==> src/rtl/hdmi_pkg.sv <==
// Shared definitions for the HDMI raster timing generator.
// Holds the 640x480@60 default timing, FSM state codes and RGB field offsets.
package hdmi_pkg;

    localparam int DEF_H_ACTIVE = 640;
    localparam int DEF_H_FP     = 16;
    localparam int DEF_H_SYNC   = 96;
    localparam int DEF_H_BP     = 48;
    localparam int DEF_V_ACTIVE = 480;
    localparam int DEF_V_FP     = 10;
    localparam int DEF_V_SYNC   = 2;
    localparam int DEF_V_BP     = 33;

    localparam int CNT_W = 12;

    localparam logic [1:0] ST_IDLE = 2'd0;
    localparam logic [1:0] ST_SYNC = 2'd1;
    localparam logic [1:0] ST_RUN  = 2'd2;

    localparam int R_LSB = 16;
    localparam int G_LSB = 8;
    localparam int B_LSB = 0;

    typedef logic [23:0] pixel_t;

endpackage

==> src/rtl/hdmi_timing_counter.sv <==
// Horizontal/vertical raster counters with active, sync and origin flags.
// Counters are held at zero whenever run is low.
module hdmi_timing_counter
    import hdmi_pkg::*;
#(
    parameter int H_ACTIVE = DEF_H_ACTIVE,
    parameter int H_FP     = DEF_H_FP,
    parameter int H_SYNC   = DEF_H_SYNC,
    parameter int H_BP     = DEF_H_BP,
    parameter int V_ACTIVE = DEF_V_ACTIVE,
    parameter int V_FP     = DEF_V_FP,
    parameter int V_SYNC   = DEF_V_SYNC,
    parameter int V_BP     = DEF_V_BP
) (
    input  logic             clk,
    input  logic             rst_n,
    input  logic             run,
    output logic [CNT_W-1:0] h_cnt,
    output logic [CNT_W-1:0] v_cnt,
    output logic             active,
    output logic             hs_raw,
    output logic             vs_raw,
    output logic             origin
);

    localparam int H_TOTAL = H_ACTIVE + H_FP + H_SYNC + H_BP;
    localparam int V_TOTAL = V_ACTIVE + V_FP + V_SYNC + V_BP;

    localparam logic [CNT_W-1:0] H_LAST = 12'(H_TOTAL - 1);
    localparam logic [CNT_W-1:0] V_LAST = 12'(V_TOTAL - 1);

    // 13-bit bounds so a sync window ending exactly at 4096 still compares correctly
    localparam logic [CNT_W:0] H_ACT_END = 13'(H_ACTIVE);
    localparam logic [CNT_W:0] HS_BEG    = 13'(H_ACTIVE + H_FP);
    localparam logic [CNT_W:0] HS_END    = 13'(H_ACTIVE + H_FP + H_SYNC);
    localparam logic [CNT_W:0] V_ACT_END = 13'(V_ACTIVE);
    localparam logic [CNT_W:0] VS_BEG    = 13'(V_ACTIVE + V_FP);
    localparam logic [CNT_W:0] VS_END    = 13'(V_ACTIVE + V_FP + V_SYNC);

    logic [CNT_W-1:0] h_cnt_r;
    logic [CNT_W-1:0] v_cnt_r;
    logic [CNT_W:0]   h_ext_s;
    logic [CNT_W:0]   v_ext_s;

    // Raster position: h wraps at H_TOTAL, v advances on each h wrap
    always_ff @(posedge clk or negedge rst_n) begin
        if (!rst_n) begin
            h_cnt_r <= 12'd0;
            v_cnt_r <= 12'd0;
        end else if (!run) begin
            h_cnt_r <= 12'd0;
            v_cnt_r <= 12'd0;
        end else if (h_cnt_r == H_LAST) begin
            h_cnt_r <= 12'd0;
            v_cnt_r <= (v_cnt_r == V_LAST) ? 12'd0 : v_cnt_r + 12'd1;
        end else begin
            h_cnt_r <= h_cnt_r + 12'd1;
        end
    end

    assign h_ext_s = {1'b0, h_cnt_r};
    assign v_ext_s = {1'b0, v_cnt_r};

    assign h_cnt  = h_cnt_r;
    assign v_cnt  = v_cnt_r;
    assign active = (h_ext_s < H_ACT_END) & (v_ext_s < V_ACT_END);
    assign hs_raw = (h_ext_s >= HS_BEG) & (h_ext_s < HS_END);
    assign vs_raw = (v_ext_s >= VS_BEG) & (v_ext_s < VS_END);
    assign origin = (h_cnt_r == 12'd0) & (v_cnt_r == 12'd0);

endmodule

==> src/rtl/hdmi_video_timing_gen.sv <==
// Raster timing generator and pixel-stream aligner for the three TMDS encoders.
// Locks the incoming RGB stream to the raster on SOF and registers aligned video/sync outputs.
module hdmi_video_timing_gen
    import hdmi_pkg::*;
#(
    parameter int   H_ACTIVE = DEF_H_ACTIVE,
    parameter int   H_FP     = DEF_H_FP,
    parameter int   H_SYNC   = DEF_H_SYNC,
    parameter int   H_BP     = DEF_H_BP,
    parameter int   V_ACTIVE = DEF_V_ACTIVE,
    parameter int   V_FP     = DEF_V_FP,
    parameter int   V_SYNC   = DEF_V_SYNC,
    parameter int   V_BP     = DEF_V_BP,
    parameter logic HS_POL   = 1'b0,
    parameter logic VS_POL   = 1'b0
) (
    input  logic             clk,
    input  logic             rst_n,
    input  logic             en,
    input  logic [23:0]      s_tdata,
    input  logic             s_tvalid,
    input  logic             s_tuser,
    output logic             s_tready,
    output logic [7:0]       red,
    output logic [7:0]       green,
    output logic [7:0]       blue,
    output logic             hsync,
    output logic             vsync,
    output logic             vde,
    output logic [CNT_W-1:0] h_cnt,
    output logic [CNT_W-1:0] v_cnt,
    output logic             frame_start,
    output logic             underflow,
    output logic             sync_err
);

    logic [1:0] state_r;
    logic [1:0] state_nxt_s;
    logic       run_s;
    logic       active_s;
    logic       hs_raw_s;
    logic       vs_raw_s;
    logic       origin_s;
    logic       ready_s;
    pixel_t     pix_s;
    logic       underflow_s;
    logic       sync_err_s;

    logic [7:0] red_r;
    logic [7:0] green_r;
    logic [7:0] blue_r;
    logic       hsync_r;
    logic       vsync_r;
    logic       vde_r;
    logic       frame_start_r;
    logic       underflow_r;
    logic       sync_err_r;

    assign run_s = en & (state_r != ST_IDLE);

    hdmi_timing_counter #(
        .H_ACTIVE (H_ACTIVE),
        .H_FP     (H_FP),
        .H_SYNC   (H_SYNC),
        .H_BP     (H_BP),
        .V_ACTIVE (V_ACTIVE),
        .V_FP     (V_FP),
        .V_SYNC   (V_SYNC),
        .V_BP     (V_BP)
    ) u_counter (
        .clk    (clk),
        .rst_n  (rst_n),
        .run    (run_s),
        .h_cnt  (h_cnt),
        .v_cnt  (v_cnt),
        .active (active_s),
        .hs_raw (hs_raw_s),
        .vs_raw (vs_raw_s),
        .origin (origin_s)
    );

    // Stream alignment FSM: handshake, pixel selection and error pulses for the current position
    always_comb begin
        state_nxt_s = state_r;
        ready_s     = 1'b0;
        pix_s       = 24'd0;
        underflow_s = 1'b0;
        sync_err_s  = 1'b0;
        if (!en) begin
            state_nxt_s = ST_IDLE;
        end else begin
            case (state_r)
                ST_IDLE: begin
                    state_nxt_s = ST_SYNC;
                end
                ST_SYNC: begin
                    // drain non-SOF beats; hold an SOF beat until the raster reaches (0,0)
                    ready_s = ~(s_tvalid & s_tuser) | origin_s;
                    if (origin_s & s_tvalid & s_tuser) begin
                        pix_s       = s_tdata;
                        state_nxt_s = ST_RUN;
                    end else begin
                        state_nxt_s = ST_SYNC;
                    end
                end
                ST_RUN: begin
                    ready_s = active_s;
                    if (active_s & s_tvalid) begin
                        if (s_tuser != origin_s) begin
                            sync_err_s  = 1'b1;
                            state_nxt_s = ST_SYNC;
                        end else begin
                            pix_s = s_tdata;
                        end
                    end else if (active_s) begin
                        underflow_s = 1'b1;
                    end else begin
                        pix_s = 24'd0;
                    end
                end
                default: begin
                    state_nxt_s = ST_IDLE;
                end
            endcase
        end
    end

    // FSM state register
    always_ff @(posedge clk or negedge rst_n) begin
        if (!rst_n) begin
            state_r <= ST_IDLE;
        end else begin
            state_r <= state_nxt_s;
        end
    end

    // Output stage: every output lags the counters by exactly one clock
    always_ff @(posedge clk or negedge rst_n) begin
        if (!rst_n) begin
            red_r         <= 8'd0;
            green_r       <= 8'd0;
            blue_r        <= 8'd0;
            hsync_r       <= ~HS_POL;
            vsync_r       <= ~VS_POL;
            vde_r         <= 1'b0;
            frame_start_r <= 1'b0;
            underflow_r   <= 1'b0;
            sync_err_r    <= 1'b0;
        end else begin
            red_r         <= pix_s[R_LSB +: 8];
            green_r       <= pix_s[G_LSB +: 8];
            blue_r        <= pix_s[B_LSB +: 8];
            hsync_r       <= (run_s & hs_raw_s) ~^ HS_POL;
            vsync_r       <= (run_s & vs_raw_s) ~^ VS_POL;
            vde_r         <= run_s & active_s;
            frame_start_r <= run_s & origin_s;
            underflow_r   <= underflow_s;
            sync_err_r    <= sync_err_s;
        end
    end

    assign s_tready    = ready_s;
    assign red         = red_r;
    assign green       = green_r;
    assign blue        = blue_r;
    assign hsync       = hsync_r;
    assign vsync       = vsync_r;
    assign vde         = vde_r;
    assign frame_start = frame_start_r;
    assign underflow   = underflow_r;
    assign sync_err    = sync_err_r;

endmodule

==> config.mk <==
export PLATFORM = ihp-sg13g2
export DESIGN_NAME = hdmi_video_timing_gen
export DESIGN_NICKNAME = d
export VERILOG_FILES = /design/src/rtl/hdmi_pkg.sv /design/src/rtl/hdmi_timing_counter.sv /design/src/rtl/hdmi_video_timing_gen.sv
export SDC_FILE = /design/constraint.sdc
export NUM_CORES = 1
export LEC_CHECK = 0
export BUFFER_PORTS_ARGS = -buffer_cell sg13g2_buf_1
export CAP_MARGIN = 15
export CORE_MARGIN = 20
export CORE_UTILIZATION = 48
export CTS_BUF_LIST = sg13g2_buf_8 sg13g2_buf_16
export DETAILED_ROUTE_END_ITERATION = 6
export GPL_ROUTABILITY_DRIVEN = 0
export GPL_TIMING_DRIVEN = 0
export PLACE_DENSITY_LB_ADDON = 0.08
export SYNTH_ARGS = -nofsm -noshare
export SYNTH_HDL_FRONTEND = slang
export SYNTH_SLANG_ARGS = --single-unit
export TNS_END_PERCENT = 100
==> constraint.sdc <==
create_clock -name clk -period 1.4 [get_ports clk]
set_input_delay 0.35 -clock clk [delete_from_list [all_inputs] [get_ports clk]]
set_output_delay 0.35 -clock clk [all_outputs]
set_load 0.02 [all_outputs]
After elaboration in Yosys (flattened, before gate mapping). Index checks and enable logic that the tools add are counted. Widths: inputs -> output; s select.

Register bits after elaboration: 56. Output and inout bits: 55. Logic and storage cells: 75.

$add $sub $neg: 2. Magnitude comparators: 6. Equality and inequality tests: 8. Muxes and demuxes: 25. Bitwise gates (word level): 17. Reductions and logical operators: 5.

Operators with widths (number): $mux 24 (4); $mux 12 (5); $pmux 24 s2 (1); $add 12x1->12 const B (2); $eq 12x10->1 const B (2); $logic_not 12->1 (2); $lt 12x10->1 const B (2); $lt 12x9->1 const B (2); $and 1x1->1 (13); $ge 12x10->1 const B (1); $ge 12x9->1 const B (1); $mux 1 (9); $mux 2 (4); $ne 3x3->1 const B (2); $pmux 2 s3 (1); $not 1->1 (3); $eq 2x1->1 const B (1); $eq 2x2->1 const B (1); $logic_not 2->1 (1); $ne 2x1->1 const B (1); $pmux 1 s2 (1); $reduce_and 2->1 (1); $reduce_bool 2->1 (1); $ne 1x1->1 (1); $or 1x1->1 (1).

Longest topological paths before layout. Gate-level depths: netlist (run 1).

Word-level depth: 7. Gate-level depth with buffers: 9. Depth with buffers taken out: 5.

By module. A second synthesis (run 1) with hierarchy kept.

Cells, all modules: 269. Area, all modules: 4940.6 um2.

Modules (own cells, without submodules): hdmi_timing_counter (times used 1, cells each 153, area each 2494.8 um2, seq. area each 1175.7 um2); hdmi_video_timing_gen (times used 1, cells each 116, area each 2445.8 um2, seq. area each 1567.6 um2).

Least setup slack after synthesis (run 1). No wires, ideal clock.

Path type: register -> output. Start point: register u_counter.h_cnt_r[4], in the netlist u_counter.h_cnt[4]. End point: output port s_tready. Data arrival time: 1.139 ns. Data required time: 1.050 ns. Slack: -0.089 ns. Stages on the path, launching flop included: 8. Cells stage by stage: dfrbpq_1 -> buf_8 -> or4_1 -> nor4_2 -> and4_1 -> buf_8 -> nor3_1 -> o21ai_1.

Word-level cells in the longest chain between the ends: 5.

RTL lines: start, declared (RTL line hdmi_timing_counter.sv:40) `logic [CNT_W-1:0] h_cnt_r;`; start signal, assigned (RTL line hdmi_timing_counter.sv:57) `h_cnt_r <= h_cnt_r + 12'd1;`; branches (longest 3 deep; another with $lt 12x10->1); $pmux 1 s2 (*) (RTL line hdmi_video_timing_gen.sv:92) `case (state_r)`; $mux 1 (*) (RTL line hdmi_video_timing_gen.sv:89) `if (!en) begin`; end, declared (RTL line hdmi_video_timing_gen.sv:23) `output logic s_tready,`.

Mark *: on every way between the ends.

Final worst setup path (run 1).
Start point: register u_counter.v_cnt_r[5], in the netlist u_counter.v_cnt[5]. End point: register red_r[5], in the netlist red[5].

Word-level cells in the longest chain between the ends: 7.

RTL lines: start, declared (RTL line hdmi_timing_counter.sv:41) `logic [CNT_W-1:0] v_cnt_r;`; start signal, assigned (RTL line hdmi_timing_counter.sv:55) `v_cnt_r <= (v_cnt_r == V_LAST) ? 12'd0 : v_cnt_r + 12'd1;`; branches (longest 5 deep; another with $lt 12x9->1); $pmux 24 s2 (*) (RTL line hdmi_video_timing_gen.sv:92); $mux 24 (*) (RTL line hdmi_video_timing_gen.sv:89); named net pix_s[21] (RTL line hdmi_video_timing_gen.sv:45) `pixel_t pix_s;`; end signal, assigned (RTL line hdmi_video_timing_gen.sv:150) `red_r <= pix_s[R_LSB +: 8];`; end, declared (RTL line hdmi_video_timing_gen.sv:49) `logic [7:0] red_r;`.

Mark *: on every way through the listed nets, which the timed path passes. A chain may end at the register's enable or synchronous reset.

==> results of run 1 <==
## worst register-to-register path, stage delays in order (launching register included)
cell and delay, ps:
dfrbpq_2 200, or4_1 240, nor3_2 80, and4_2 230, buf_1 100, buf_8 80, nand4_1 100, buf_4 110
buf_8 80, buf_16 70, buf_16 70, a21oi_2 60
## layer usage
metal	vias up	GRT usage, %	part of all wire, %	wire (µm)
Metal2	1018	17.3	53	5470
Metal5	-	0	0	0
Metal3	37	11.7	45	4650
Metal4	0	0	1.2	123
Metal1	1228	-	-	-
## timing repair
| item | 4_1_cts | 5_1_grt |
|---|---|---|
| hold buffers | 0 | 0 |
| setup buffers | 19 | 15 |
| pin swaps | 7 | 10 |
| resized for setup | 28 | 18 |
| endpoints found under the setup margin | 25 | 32 |
## kinds of logic (layout without fill, tap and decap cells)
logic type                count (synthesis)  in the layout  synth area share [%]
AOI/OAI and AO/OA                        37             37                  9.05
xor gates and xnor gates                 19             19                  5.55
buffers and inverters                    51            197                  9.42
DFF                                      56             56                  55.2
muxes                                     3              3                  1.09
and+or+nand+nor                         102            102                  19.7
## layout make-up
cell class                      count  area [µm²]
Multi-Input combinational cell    161        1790
Timing Repair Buffer              134        1170
Clock buffer                        9         212
Fill cell                         506        3520
Clock inverter                      6        32.7
Buffer                             14         265
Inverter                           34         185
Sequential cell                    56        2770
## synth_stat cells, drive strengths merged
| cell | n | area share (%) |
|---|---|---|
| nor3 | 12 | 2.2 |
| and4 | 5 | 1.5 |
| nand2 | 10 | 1.5 |
| nor2 | 26 | 3.8 |
| o21ai | 10 | 1.8 |
| nor4 | 4 | 1.1 |
| nand3 | 9 | 1.6 |
| inv | 34 | 3.7 |
| or2 | 4 | 0.73 |
| a221oi | 1 | 0.29 |
| nand3b | 2 | 0.51 |
| or3 | 1 | 0.26 |
| dfrbpq | 56 | 55 |
| xor2 | 7 | 2.0 |
| buf | 17 | 5.7 |
| a21oi | 26 | 6.9 |
| and3 | 3 | 0.77 |
| xnor2 | 12 | 3.5 |
| or4 | 6 | 1.8 |
| nand2b | 1 | 0.18 |
| nor2b | 2 | 0.36 |
| and2 | 6 | 1.1 |
| mux2 | 3 | 1.1 |
| nand4 | 11 | 2.4 |
## final timing paths
path	end	slack (ps)	cells after the start
max in group asynchronous	green[7]$_DFF_PN0_	280	4
setup reg to reg	red[5]$_DFF_PN0_	-140	11
min in group asynchronous	u_counter.v_cnt[6]$_DFFE_PN0P_	520	2
setup / recovery	red[5]$_DFF_PN0_	-140	11
hold reg to reg	u_counter.v_cnt[5]$_DFFE_PN0P_	350	2
hold / removal	blue[1]$_DFF_PN0_	310	3
## where the power goes
| part | switching [mW] | internal [mW] | total (mW) |
|---|---|---|---|
| Clock | 0.391 | 0.487 | 0.878 |
| Combinational | 0.115 | 0.0930 | 0.208 |
| Sequential | 0.00767 | 2.20 | 2.21 |
## registers in the layout (all words and copies together) (netlist names)
| signal | count |
|---|---|
| vde | 1 |
| frame_start | 1 |
| green | 8 |
| u_counter.v_cnt | 12 |
| u_counter.h_cnt | 12 |
| state_r | 2 |
| sync_err | 1 |
| blue | 8 |
| red | 8 |
| vsync | 1 |
| hsync | 1 |
| underflow | 1 |
## metrics by stage
step	instances	hold WS [ps]	setup TNS (ps)	utilization (%)
after floorplan	268	311	-6.24	-
after global placement	351	297	-32070	56.3
after detailed placement	369	300	-7090	57.6
after CTS	401	300	-5020	63.1
after global routing	414	301	-5050	64.6
final	414	309	-3240	64.6
==> summary.txt, run 1 <==
status - finished, violations left
violated checks - negative setup slack
crit end category - register
Initial DRC Count - 137
number of global-route vias before repair - 2299
vias - 2283
total gr overflow - 0
Slew Viols, Final - 0
DRT antenna net count - 0
crit-path cells - or4_1 -> nor3_2 -> and4_2 -> buf_1 -> buf_8 -> nand4_1 -> buf_4 -> buf_8 -> buf_16 -> buf_16 -> a21oi_2
most common cell after layout, fill and taps aside - buf_1
Initial Util - 49.9%
max_slew headroom - 90.4%
Mapped Avg Cell Area - 18.6 µm²
post-synthesis cell count - 268
Crit Path Class - register to register
first-pass GRT wire length - 15.8 mm
htree depth - 3
Final setup viols - 27
Yosys cell types - 30
worst-case vdd ir drop - 5.03 mV
Die H - 142 µm
clk_skew - 3.99 ps
row cnt - 26
Critical Path Source - u_counter.v_cnt[5]$_DFFE_PN0P_
Final Cell Area - 0.00643 mm²
FF-to-FF Start - u_counter.v_cnt[5]$_DFFE_PN0P_
Arr. time, crit path - 1590 ps
Initial DRT Pass Iterations - 4
n_diodes - 0
Worst EP required - 1450 ps
Seq cells post-synth - 56
largest net degree at the start of global routing - 9
Least-Margin Pin Slew - 241 ps
leak pwr - 258 nW
share of layout cells above drive strength 1 - 18.6%
nets - 439
fin crit share - 110%
most frequent cells in the layout - buf_1 (122), dfrbpq_1 (41), inv_1 (40)
clock sink count - 56
initial antenna violation count - 0
DIE WIDTH - 142 µm
Slowest-stage cell, CP - or4_1
Max Clk Rate - 649 MHz
Max Buffers Root-to-Sink - 2
CORE AREA - 0.00995 mm²
CP startpoint kind - register
clk root buf - buf_8
drt wl/cell - 24.7 µm
hold path startpoint - s_tdata[1]
Hold Fails Final Rpt - 0
CP top delay family - simple AND/OR/NAND/NOR gates
PnR Total Power - 3.29 mW
Reg clk slew, reported paths - 30 ps
CTS tree - built
HP Class - input port to register
clock latency on the worst-skew pair - 180 ps
Post-Syn Nets - 297
Place WS - -401 ps
CTS buffer count - 9
WP buf/inv - 6
Max-cap violations - 0
slowest stage delay, CP - 240 ps
HPWL Detailed - 7.67 mm
# DRC - 0
die area - 0.0201 mm²
port bufs - 83
min cycle time layout - 1540 ps
dpl cell area - 0.00574 mm²
Via density - 5.51
Worst Path Max Fanout - 8
final setup margin - -140 ps
max-fanout violation count - 0
pwr/cell area - 512 mW/mm²
mapped cell area - 0.00497 mm²
Tapcells - 0
RSZ-0062 raised after global routing - true
Area Overhead vs Synth - 29.3%
sequential area share after synthesis - 55.2%
# IOs - 84
Total Routing Usage GR - 7.09%
Post-Route WL - 10.2 mm
synth warn - 1
No activity file was read; power rests on OpenSTA's default activity.
==> run 2: changes to the inputs <==
--- a/config.mk
+++ b/config.mk
@@ -15,4 +15,5 @@
 export GPL_TIMING_DRIVEN = 0
 export PLACE_DENSITY_LB_ADDON = 0.08
+export SLEW_MARGIN = 40
 export SYNTH_ARGS = -nofsm -noshare
 export SYNTH_HDL_FRONTEND = slang
==> constraint.sdc (replaced) <==
create_clock -name clk -period 1.4 [get_ports clk]
set_input_delay 0.35 -clock clk [delete_from_list [all_inputs] [get_ports clk]]
set_output_delay 0.35 -clock clk [all_outputs]
set_load 0.05 [all_outputs]
==> run 2 against run 1 <==
Effect of this change: the run still ends with negative setup slack unresolved; worst hold slack worse by 13 ps; clock power is 2% lower; global-route usage is 0.24 points lower; die area stayed put; routed wire length is 0.95% higher; flip-flop and latch count stayed put; combinational power is 19% higher; largest power group unchanged; highest routed layer unchanged.
==> summary.txt, run 2 (same netlist as run 1, synthesis figures left out) <==
Place WS - -405 ps (was -401 ps)
initial antenna violation count - 0 (unchanged)
Critical Path Source - u_counter.h_cnt[9]$_DFF_PN0_ (was u_counter.v_cnt[5]$_DFFE_PN0P_)
DRT antenna net count - 0 (unchanged)
max_slew headroom - 90.5% (was 90.4%)
Final setup viols - 26 (was 27)
PnR Total Power - 3.32 mW (was 3.29 mW)
CP most frequent cell - buf_8
HP Class - register to register (was input port to register)
share of layout cells above drive strength 1 - 18.6% (about the same)
non-filler cells, final - 404 (was 414)
max-fanout violation count - 0 (unchanged)
# IOs - 84 (unchanged)
vias - 2196 (was 2283)
die area - 0.0201 mm² (unchanged)
fin crit share - 117% (was 110%)
Area Overhead vs Synth - 29.7% (was 29.3%)
clk root buf - buf_8 (unchanged)
crit-path cells - buf_8 -> or4_1 -> nor4_2 -> and4_2 -> buf_2 -> buf_8 -> nand4_1 -> buf_4 -> buf_8 -> buf_16 -> buf_16 -> a21oi_2 (was or4_1 -> nor3_2 -> and4_2 -> buf_1 -> buf_8 -> nand4_1 -> buf_4 -> buf_8 -> buf_16 -> buf_16 -> a21oi_2)
Initial Util - 49.9% (unchanged)
Least-Margin Pin Slew - 237 ps (was 241 ps)
Initial DRT Pass Iterations - 4 (unchanged)
worst-case vdd ir drop - 5.65 mV (was 5.03 mV)
hold slack - 296 ps (was 309 ps)
total gr overflow - 0 (unchanged)
WP buf/inv - 7 (was 6)
CTS buffer count - 9 (unchanged)
most frequent cells in the layout - buf_1 (114), dfrbpq_1 (44), inv_1 (40) (was buf_1 (122), dfrbpq_1 (41), inv_1 (40))
port bufs - 83 (unchanged)
CTS tree - built (unchanged)
Placed Instances - 369 (unchanged)
Tapcells - 0 (unchanged)
Via density - 5.44 (was 5.51)
Post-Route WL - 10.3 mm (was 10.2 mm)
leak pwr - 262 nW (was 258 nW)
number of global-route vias before repair - 2177 (was 2299)
crit end category - register (unchanged)
hold path startpoint - u_counter.h_cnt[0]$_DFF_PN0_ (was s_tdata[1])
Hold Fails Final Rpt - 0 (unchanged)
Total Routing Usage GR - 6.85% (was 7.09%)
first-pass GRT wire length - 15.0 mm (was 15.8 mm)
min cycle time layout - 1630 ps (was 1540 ps)
largest net degree at the start of global routing - 9 (unchanged)
final setup margin - -232 ps (was -140 ps)
pwr/cell area - 514 mW/mm² (was 512 mW/mm²)
Worst Path Max Fanout - 8 (unchanged)
Initial DRC Count - 209 (was 137)
n_diodes - 0 (unchanged)
clk_skew - 3.48 ps (was 3.99 ps)
HPWL Detailed - 7.37 mm (was 7.67 mm)
Worst EP required - 1450 ps (about the same)
htree depth - 3 (unchanged)
Slowest-stage cell, CP - and4_2 (was or4_1)
Arr. time, crit path - 1690 ps (was 1590 ps)
status - finished, violations left (unchanged)
FF-to-FF Start - u_counter.h_cnt[9]$_DFF_PN0_ (was u_counter.v_cnt[5]$_DFFE_PN0P_)
clock sink count - 56 (unchanged)
most common cell after layout, fill and taps aside - buf_1 (unchanged)
RSZ-0062 raised after global routing - true (unchanged)
# DRC - 0 (unchanged)
CP top delay family - simple AND/OR/NAND/NOR gates (unchanged)
CORE AREA - 0.00995 mm² (unchanged)
nets - 429 (was 439)
Max-cap violations - 0 (unchanged)
Reg clk slew, reported paths - 30 ps (about the same)
slowest stage delay, CP - 210 ps (was 240 ps)
row cnt - 26 (unchanged)
drt wl/cell - 25.6 µm (was 24.7 µm)
Max Clk Rate - 613 MHz (was 649 MHz)
Max Buffers Root-to-Sink - 2 (unchanged)
clock latency on the worst-skew pair - 170 ps (was 180 ps)
DIE WIDTH - 142 µm (unchanged)
CP startpoint kind - register (unchanged)
violated checks - negative setup slack (unchanged)
Slew Viols, Final - 0 (unchanged)
Die H - 142 µm (unchanged)
Crit Path Class - register to register (unchanged)
==> run 2: changes by cell type in the layout (fill, tap and decap cells not counted), moves of 2 or more <==
cell and change:
buf_2 -5, buf_4 -2, buf_8 +4, buf_1 -8, dfrbpq_2 -3, a21oi_1 -4
a21oi_2 +4, dfrbpq_1 +3
==> run 2: layout make-up <==
type / instances / area (µm²)
repair buffers: 126 / 1240
plain buffers: 12 / 198
inverters: 34 / 185
multi-input cells: 161 / 1810
fillers: 499 / 3500
clock buffers: 9 / 212
flip-flops and latches: 56 / 2770
clock inverters: 6 / 32.7
==> run 2: metrics by stage <==
stage	util, %	area, µm²	setup TNS [ps]
detailed placement	57.7	5740	-7560
floorplan	-	5010	-277
global placement	56.4	5610	-32170
CTS	62.8	6250	-3680
global route	64.8	6450	-6470
finish	64.8	6450	-4510
==> run 2: power breakdown <==
group          total, mW  switching [mW]  internal, mW
Combinational      0.247           0.142         0.105
Sequential          2.21         0.00998          2.20
Clock              0.862           0.375         0.487
==> run 2: metal layers <==
layer | routed length (µm) | up-vias | global-route usage (%)
Metal1 | - | 1206 | -
Metal2 | 5870 | 939 | 19.1
Metal3 | 4080 | 51 | 9.53
Metal4 | 386 | 0 | 0
Metal5 | 0 | - | 0
==> run 2: repair_timing <==
item,in CTS,in global routing
hold buffers,0,0
pin swaps,7,14
endpoints found under the hold margin,0,0
resized for setup,28,21
setup buffers,13,12
endpoints found under the setup margin,25,32
==> run 2: worst paths after layout <==
check | end | slack [ps] | cells after the start
worst max-delay path | red[1]$_DFF_PN0_ | -230 | 12
worst min-delay path | u_counter.h_cnt[0]$_DFF_PN0_ | 300 | 1
worst max register to register | red[1]$_DFF_PN0_ | -230 | 12
worst min register to register | u_counter.h_cnt[0]$_DFF_PN0_ | 300 | 1
max in group asynchronous | green[5]$_DFF_PN0_ | 300 | 4
min in group asynchronous | u_counter.h_cnt[9]$_DFF_PN0_ | 700 | 3
==> run 3: changes to the inputs <==
- SYNTH_HIERARCHICAL: unset -> 1
==> run 3 against run 2 <==
Effect of this change: the run still ends with negative setup slack unresolved; synthesized cell count up 0.37%; worst setup slack better by 69 ps; fmax up 4.4%; sequential power about the same; critical path type is now register to primary output; highest routed layer unchanged.
==> summary.txt, run 3 <==
violated checks - negative setup slack (unchanged)
global routing usage on Metal2 - 17.8% (was 19.1%)
leak pwr - 254 nW (was 262 nW)
Post-Syn Nets - 298 (was 297)
clk root buf - buf_8 (unchanged)
worst-case vdd ir drop - 4.25 mV (was 5.65 mV)
GRT busiest layer - Metal2 (unchanged)
Die H - 141 µm (was 142 µm)
GR Metal4 Demand/Resource - 0% (unchanged)
row cnt - 26 (unchanged)
Worst Path Max Fanout - 7 (was 8)
Mapped Avg Cell Area - 18.4 µm² (was 18.6 µm²)
FILL cells - 505 (was 499)
total gr overflow - 0 (unchanged)
slowest stage delay, CP - 220 ps (was 210 ps)
crit-path cells - o21ai_1 -> nand4_1 -> nor3_2 -> nand3b_1 -> buf_4 -> a21oi_2 -> buf_8 (was buf_8 -> or4_1 -> nor4_2 -> and4_2 -> buf_2 -> buf_8 -> nand4_1 -> buf_4 -> buf_8 -> buf_16 -> buf_16 -> a21oi_2)
sequential area share after synthesis - 55.5% (was 55.2%)
Seq cells post-synth - 56 (unchanged)
CP startpoint kind - register (unchanged)
Top FF cell, synth - dfrbpq_1 (unchanged)
Arr. time, crit path - 1210 ps (was 1690 ps)
max_slew headroom - 87.1% (was 90.5%)
final setup margin - -163 ps (was -232 ps)
most frequent cells after synthesis - dfrbpq_1 (56), inv_1 (38), nor2_1 (24), a21oi_2 (20), nand4_1 (17) (was dfrbpq_1 (56), inv_1 (34), nor2_1 (26), a21oi_2 (20))
CTS Hold Bufs - 0 (unchanged)
clock sink count - 56 (unchanged)
clk_skew - 4.23 ps (was 3.48 ps)
Tapcells - 0 (unchanged)
top-count cell post-synth - dfrbpq_1 (unchanged)
HPWL Detailed - 7.65 mm (was 7.37 mm)
Final Cell Area - 0.00655 mm² (was 0.00645 mm²)
min cycle time layout - 1560 ps (was 1630 ps)
die area - 0.0200 mm² (was 0.0201 mm²)
Final setup viols - 34 (was 26)
status - finished, violations left (unchanged)
cell taking the most area after synthesis - dfrbpq_1 (unchanged)
DIE WIDTH - 141 µm (was 142 µm)
Least-Margin Pin Slew - 322 ps (was 237 ps)
Initial DRT Pass Iterations - 4 (unchanged)
CP top delay family - simple AND/OR/NAND/NOR gates (unchanged)
Metal3 Track Usage GR - 11.0% (was 9.53%)
Max Buffers Root-to-Sink - 2 (unchanged)
Hold Fails Final Rpt - 0 (unchanged)
Yosys cell types - 30 (unchanged)
Total Routing Usage GR - 7.01% (was 6.85%)
Max Clk Rate - 640 MHz (was 613 MHz)
Initial DRC Count - 131 (was 209)
Via density - 5.56 (was 5.44)
PnR Total Power - 3.30 mW (was 3.32 mW)
initial antenna violation count - 0 (unchanged)
vias - 2314 (was 2196)
Slowest-stage cell, CP - dfrbpq_2 (was and4_2)
number of global-route vias before repair - 2355 (was 2177)
max-fanout violation count - 0 (unchanged)
Post-Route WL - 10.2 mm (was 10.3 mm)
Max-cap violations - 0 (unchanged)
port bufs - 83 (unchanged)
n_diodes - 0 (unchanged)
nets - 440 (was 429)
share of layout cells above drive strength 1 - 23.6% (was 18.6%)
area fraction of the dominant cell type after synthesis - 55.5% (was 55.2%)
Area Overhead vs Synth - 32.6% (was 29.7%)
Slew Viols, Final - 0 (unchanged)
RSZ-0062 raised after global routing - true (unchanged)
drt wl/cell - 24.5 µm (was 25.6 µm)
fin crit share - 112% (was 117%)
CORE AREA - 0.00995 mm² (unchanged)
CTS tree - built (unchanged)
Synth area leaders - dfrbpq_1 (56%), a21oi_2 (5.9%), inv_1 (4.2%), nand4_1 (3.7%), nor2_1 (3.5%) (was dfrbpq_1 (55%), a21oi_2 (5.8%), nor2_1 (3.8%), inv_1 (3.7%), xnor2_1 (3.5%))
HP Class - input port to register (was register to register)
most frequent cells in the layout - buf_1 (113), inv_1 (45), dfrbpq_1 (34) (was buf_1 (114), dfrbpq_1 (44), inv_1 (40))
mapped cell area - 0.00494 mm² (was 0.00497 mm²)
post-synthesis cell count - 269 (was 268)
clock latency on the worst-skew pair - 180 ps (was 170 ps)
Initial Util - 49.6% (was 49.9%)
synth warn - 4 (was 1)
crit end category - primary output (was register)
dpl cell area - 0.00578 mm² (was 0.00574 mm²)
largest net degree at the start of global routing - 9 (unchanged)
WP buf/inv - 2 (was 7)
CTS buffer count - 9 (unchanged)
Crit Path Class - register to primary output (was register to register)
htree depth - 3 (unchanged)
most common cell after layout, fill and taps aside - buf_1 (unchanged)
# DRC - 0 (unchanged)
pwr/cell area - 504 mW/mm² (was 514 mW/mm²)
Worst EP required - 1050 ps (was 1450 ps)
# IOs - 84 (unchanged)
first-pass GRT wire length - 15.4 mm (was 15.0 mm)
Reg clk slew, reported paths - 30 ps (about the same)
DRT antenna net count - 0 (unchanged)
## run 3: cell count changes after synthesis, moves of 3 or more
| cell | change |
|---|---|
| and2_1 | +3 |
| buf_1 | -5 |
| buf_8 | -3 |
| a21oi_1 | +4 |
| or2_1 | -3 |
| inv_1 | +4 |
| xnor2_1 | -5 |
| and4_1 | -4 |
| o21ai_1 | -3 |
| nand3b_1 | +3 |
| nand4_1 | +6 |
| or4_1 | -3 |
| nor4_1 | +4 |
| nand3_1 | +3 |
## run 3: cell families (layout without fill, tap and decap cells)
group	Yosys count	in the layout	share of synthesized area (%)
flops	56	56	55.5
mux	5	5	1.84
compound gates	37	37	9.00
simple gates	111	111	22.0
xor+xnor	12	12	3.53
buf+inv	48	195	8.15
## run 3: through the flow
step | std cells | TNS (ps) | setup WS, ps | hold WS, ps | utilization, %
floorplan | 269 | -130 | -6.49 | 307 | -
CTS | 407 | -3330 | -195 | 297 | 63.3
detailed placement | 373 | -11570 | -439 | 298 | 58.1
finish | 416 | -2500 | -163 | 313 | 65.8
global route | 416 | -5960 | -243 | 299 | 65.8
global placement | 352 | -35610 | -534 | 296 | 56.5
## run 3: worst paths after layout
kind / startpoint / to / slack, ps / cells past startpoint
min in group asynchronous: rst_n / red[7]$_DFF_PN0_ / 550 / 2
hold reg to reg: u_counter/v_cnt[4]$_DFFE_PN0P_ / u_counter/v_cnt[4]$_DFFE_PN0P_ / 340 / 2
hold / removal: s_tdata[22] / red[6]$_DFF_PN0_ / 310 / 3
setup reg to reg: u_counter/h_cnt[2]$_DFF_PN0_ / green[6]$_DFF_PN0_ / -110 / 11
setup / recovery: u_counter/h_cnt[7]$_DFF_PN0_ / s_tready / -160 / 7
max in group asynchronous: rst_n / blue[1]$_DFF_PN0_ / 280 / 4
## run 3: worst min-delay path, delay by kind of cell
| kind | cells | cell delay, ps |
|---|---|---|
| buffers and inverters | 2 | 90 |
| AO/OA/AOI/OAI | 1 | 20 |
## run 3: cell type report
type	count	area, µm²	share of cell area (%)
clock inverters	7	38.1	0.582
inverters	38	207	3.16
plain buffers	10	210	3.21
clock buffers	9	212	3.24
multi-input cells	165	1890	28.9
flip-flops and latches	56	2780	42.5
repair buffers	131	1210	18.4
## run 3: per-layer routing
layer | wire, µm | vias to the layer above
Metal3 | 4640 | 35
Metal1 | - | 1255
Metal2 | 5400 | 1024
Metal4 | 168 | 0
Metal5 | 0 | -
## run 3: where the power goes
group	total [mW]	switching (mW)	internal [mW]
logic	0.224	0.140	0.0834
registers	2.20	0.00566	2.20
clock network	0.877	0.388	0.489
## run 3: what timing repair did
| item | 4_1_cts | 5_1_grt |
|---|---|---|
| resized for setup | 23 | 25 |
| setup buffers | 18 | 11 |
| pin swaps | 8 | 22 |
| endpoints found under the setup margin | 45 | 46 |
| endpoints found under the hold margin | 0 | 0 |
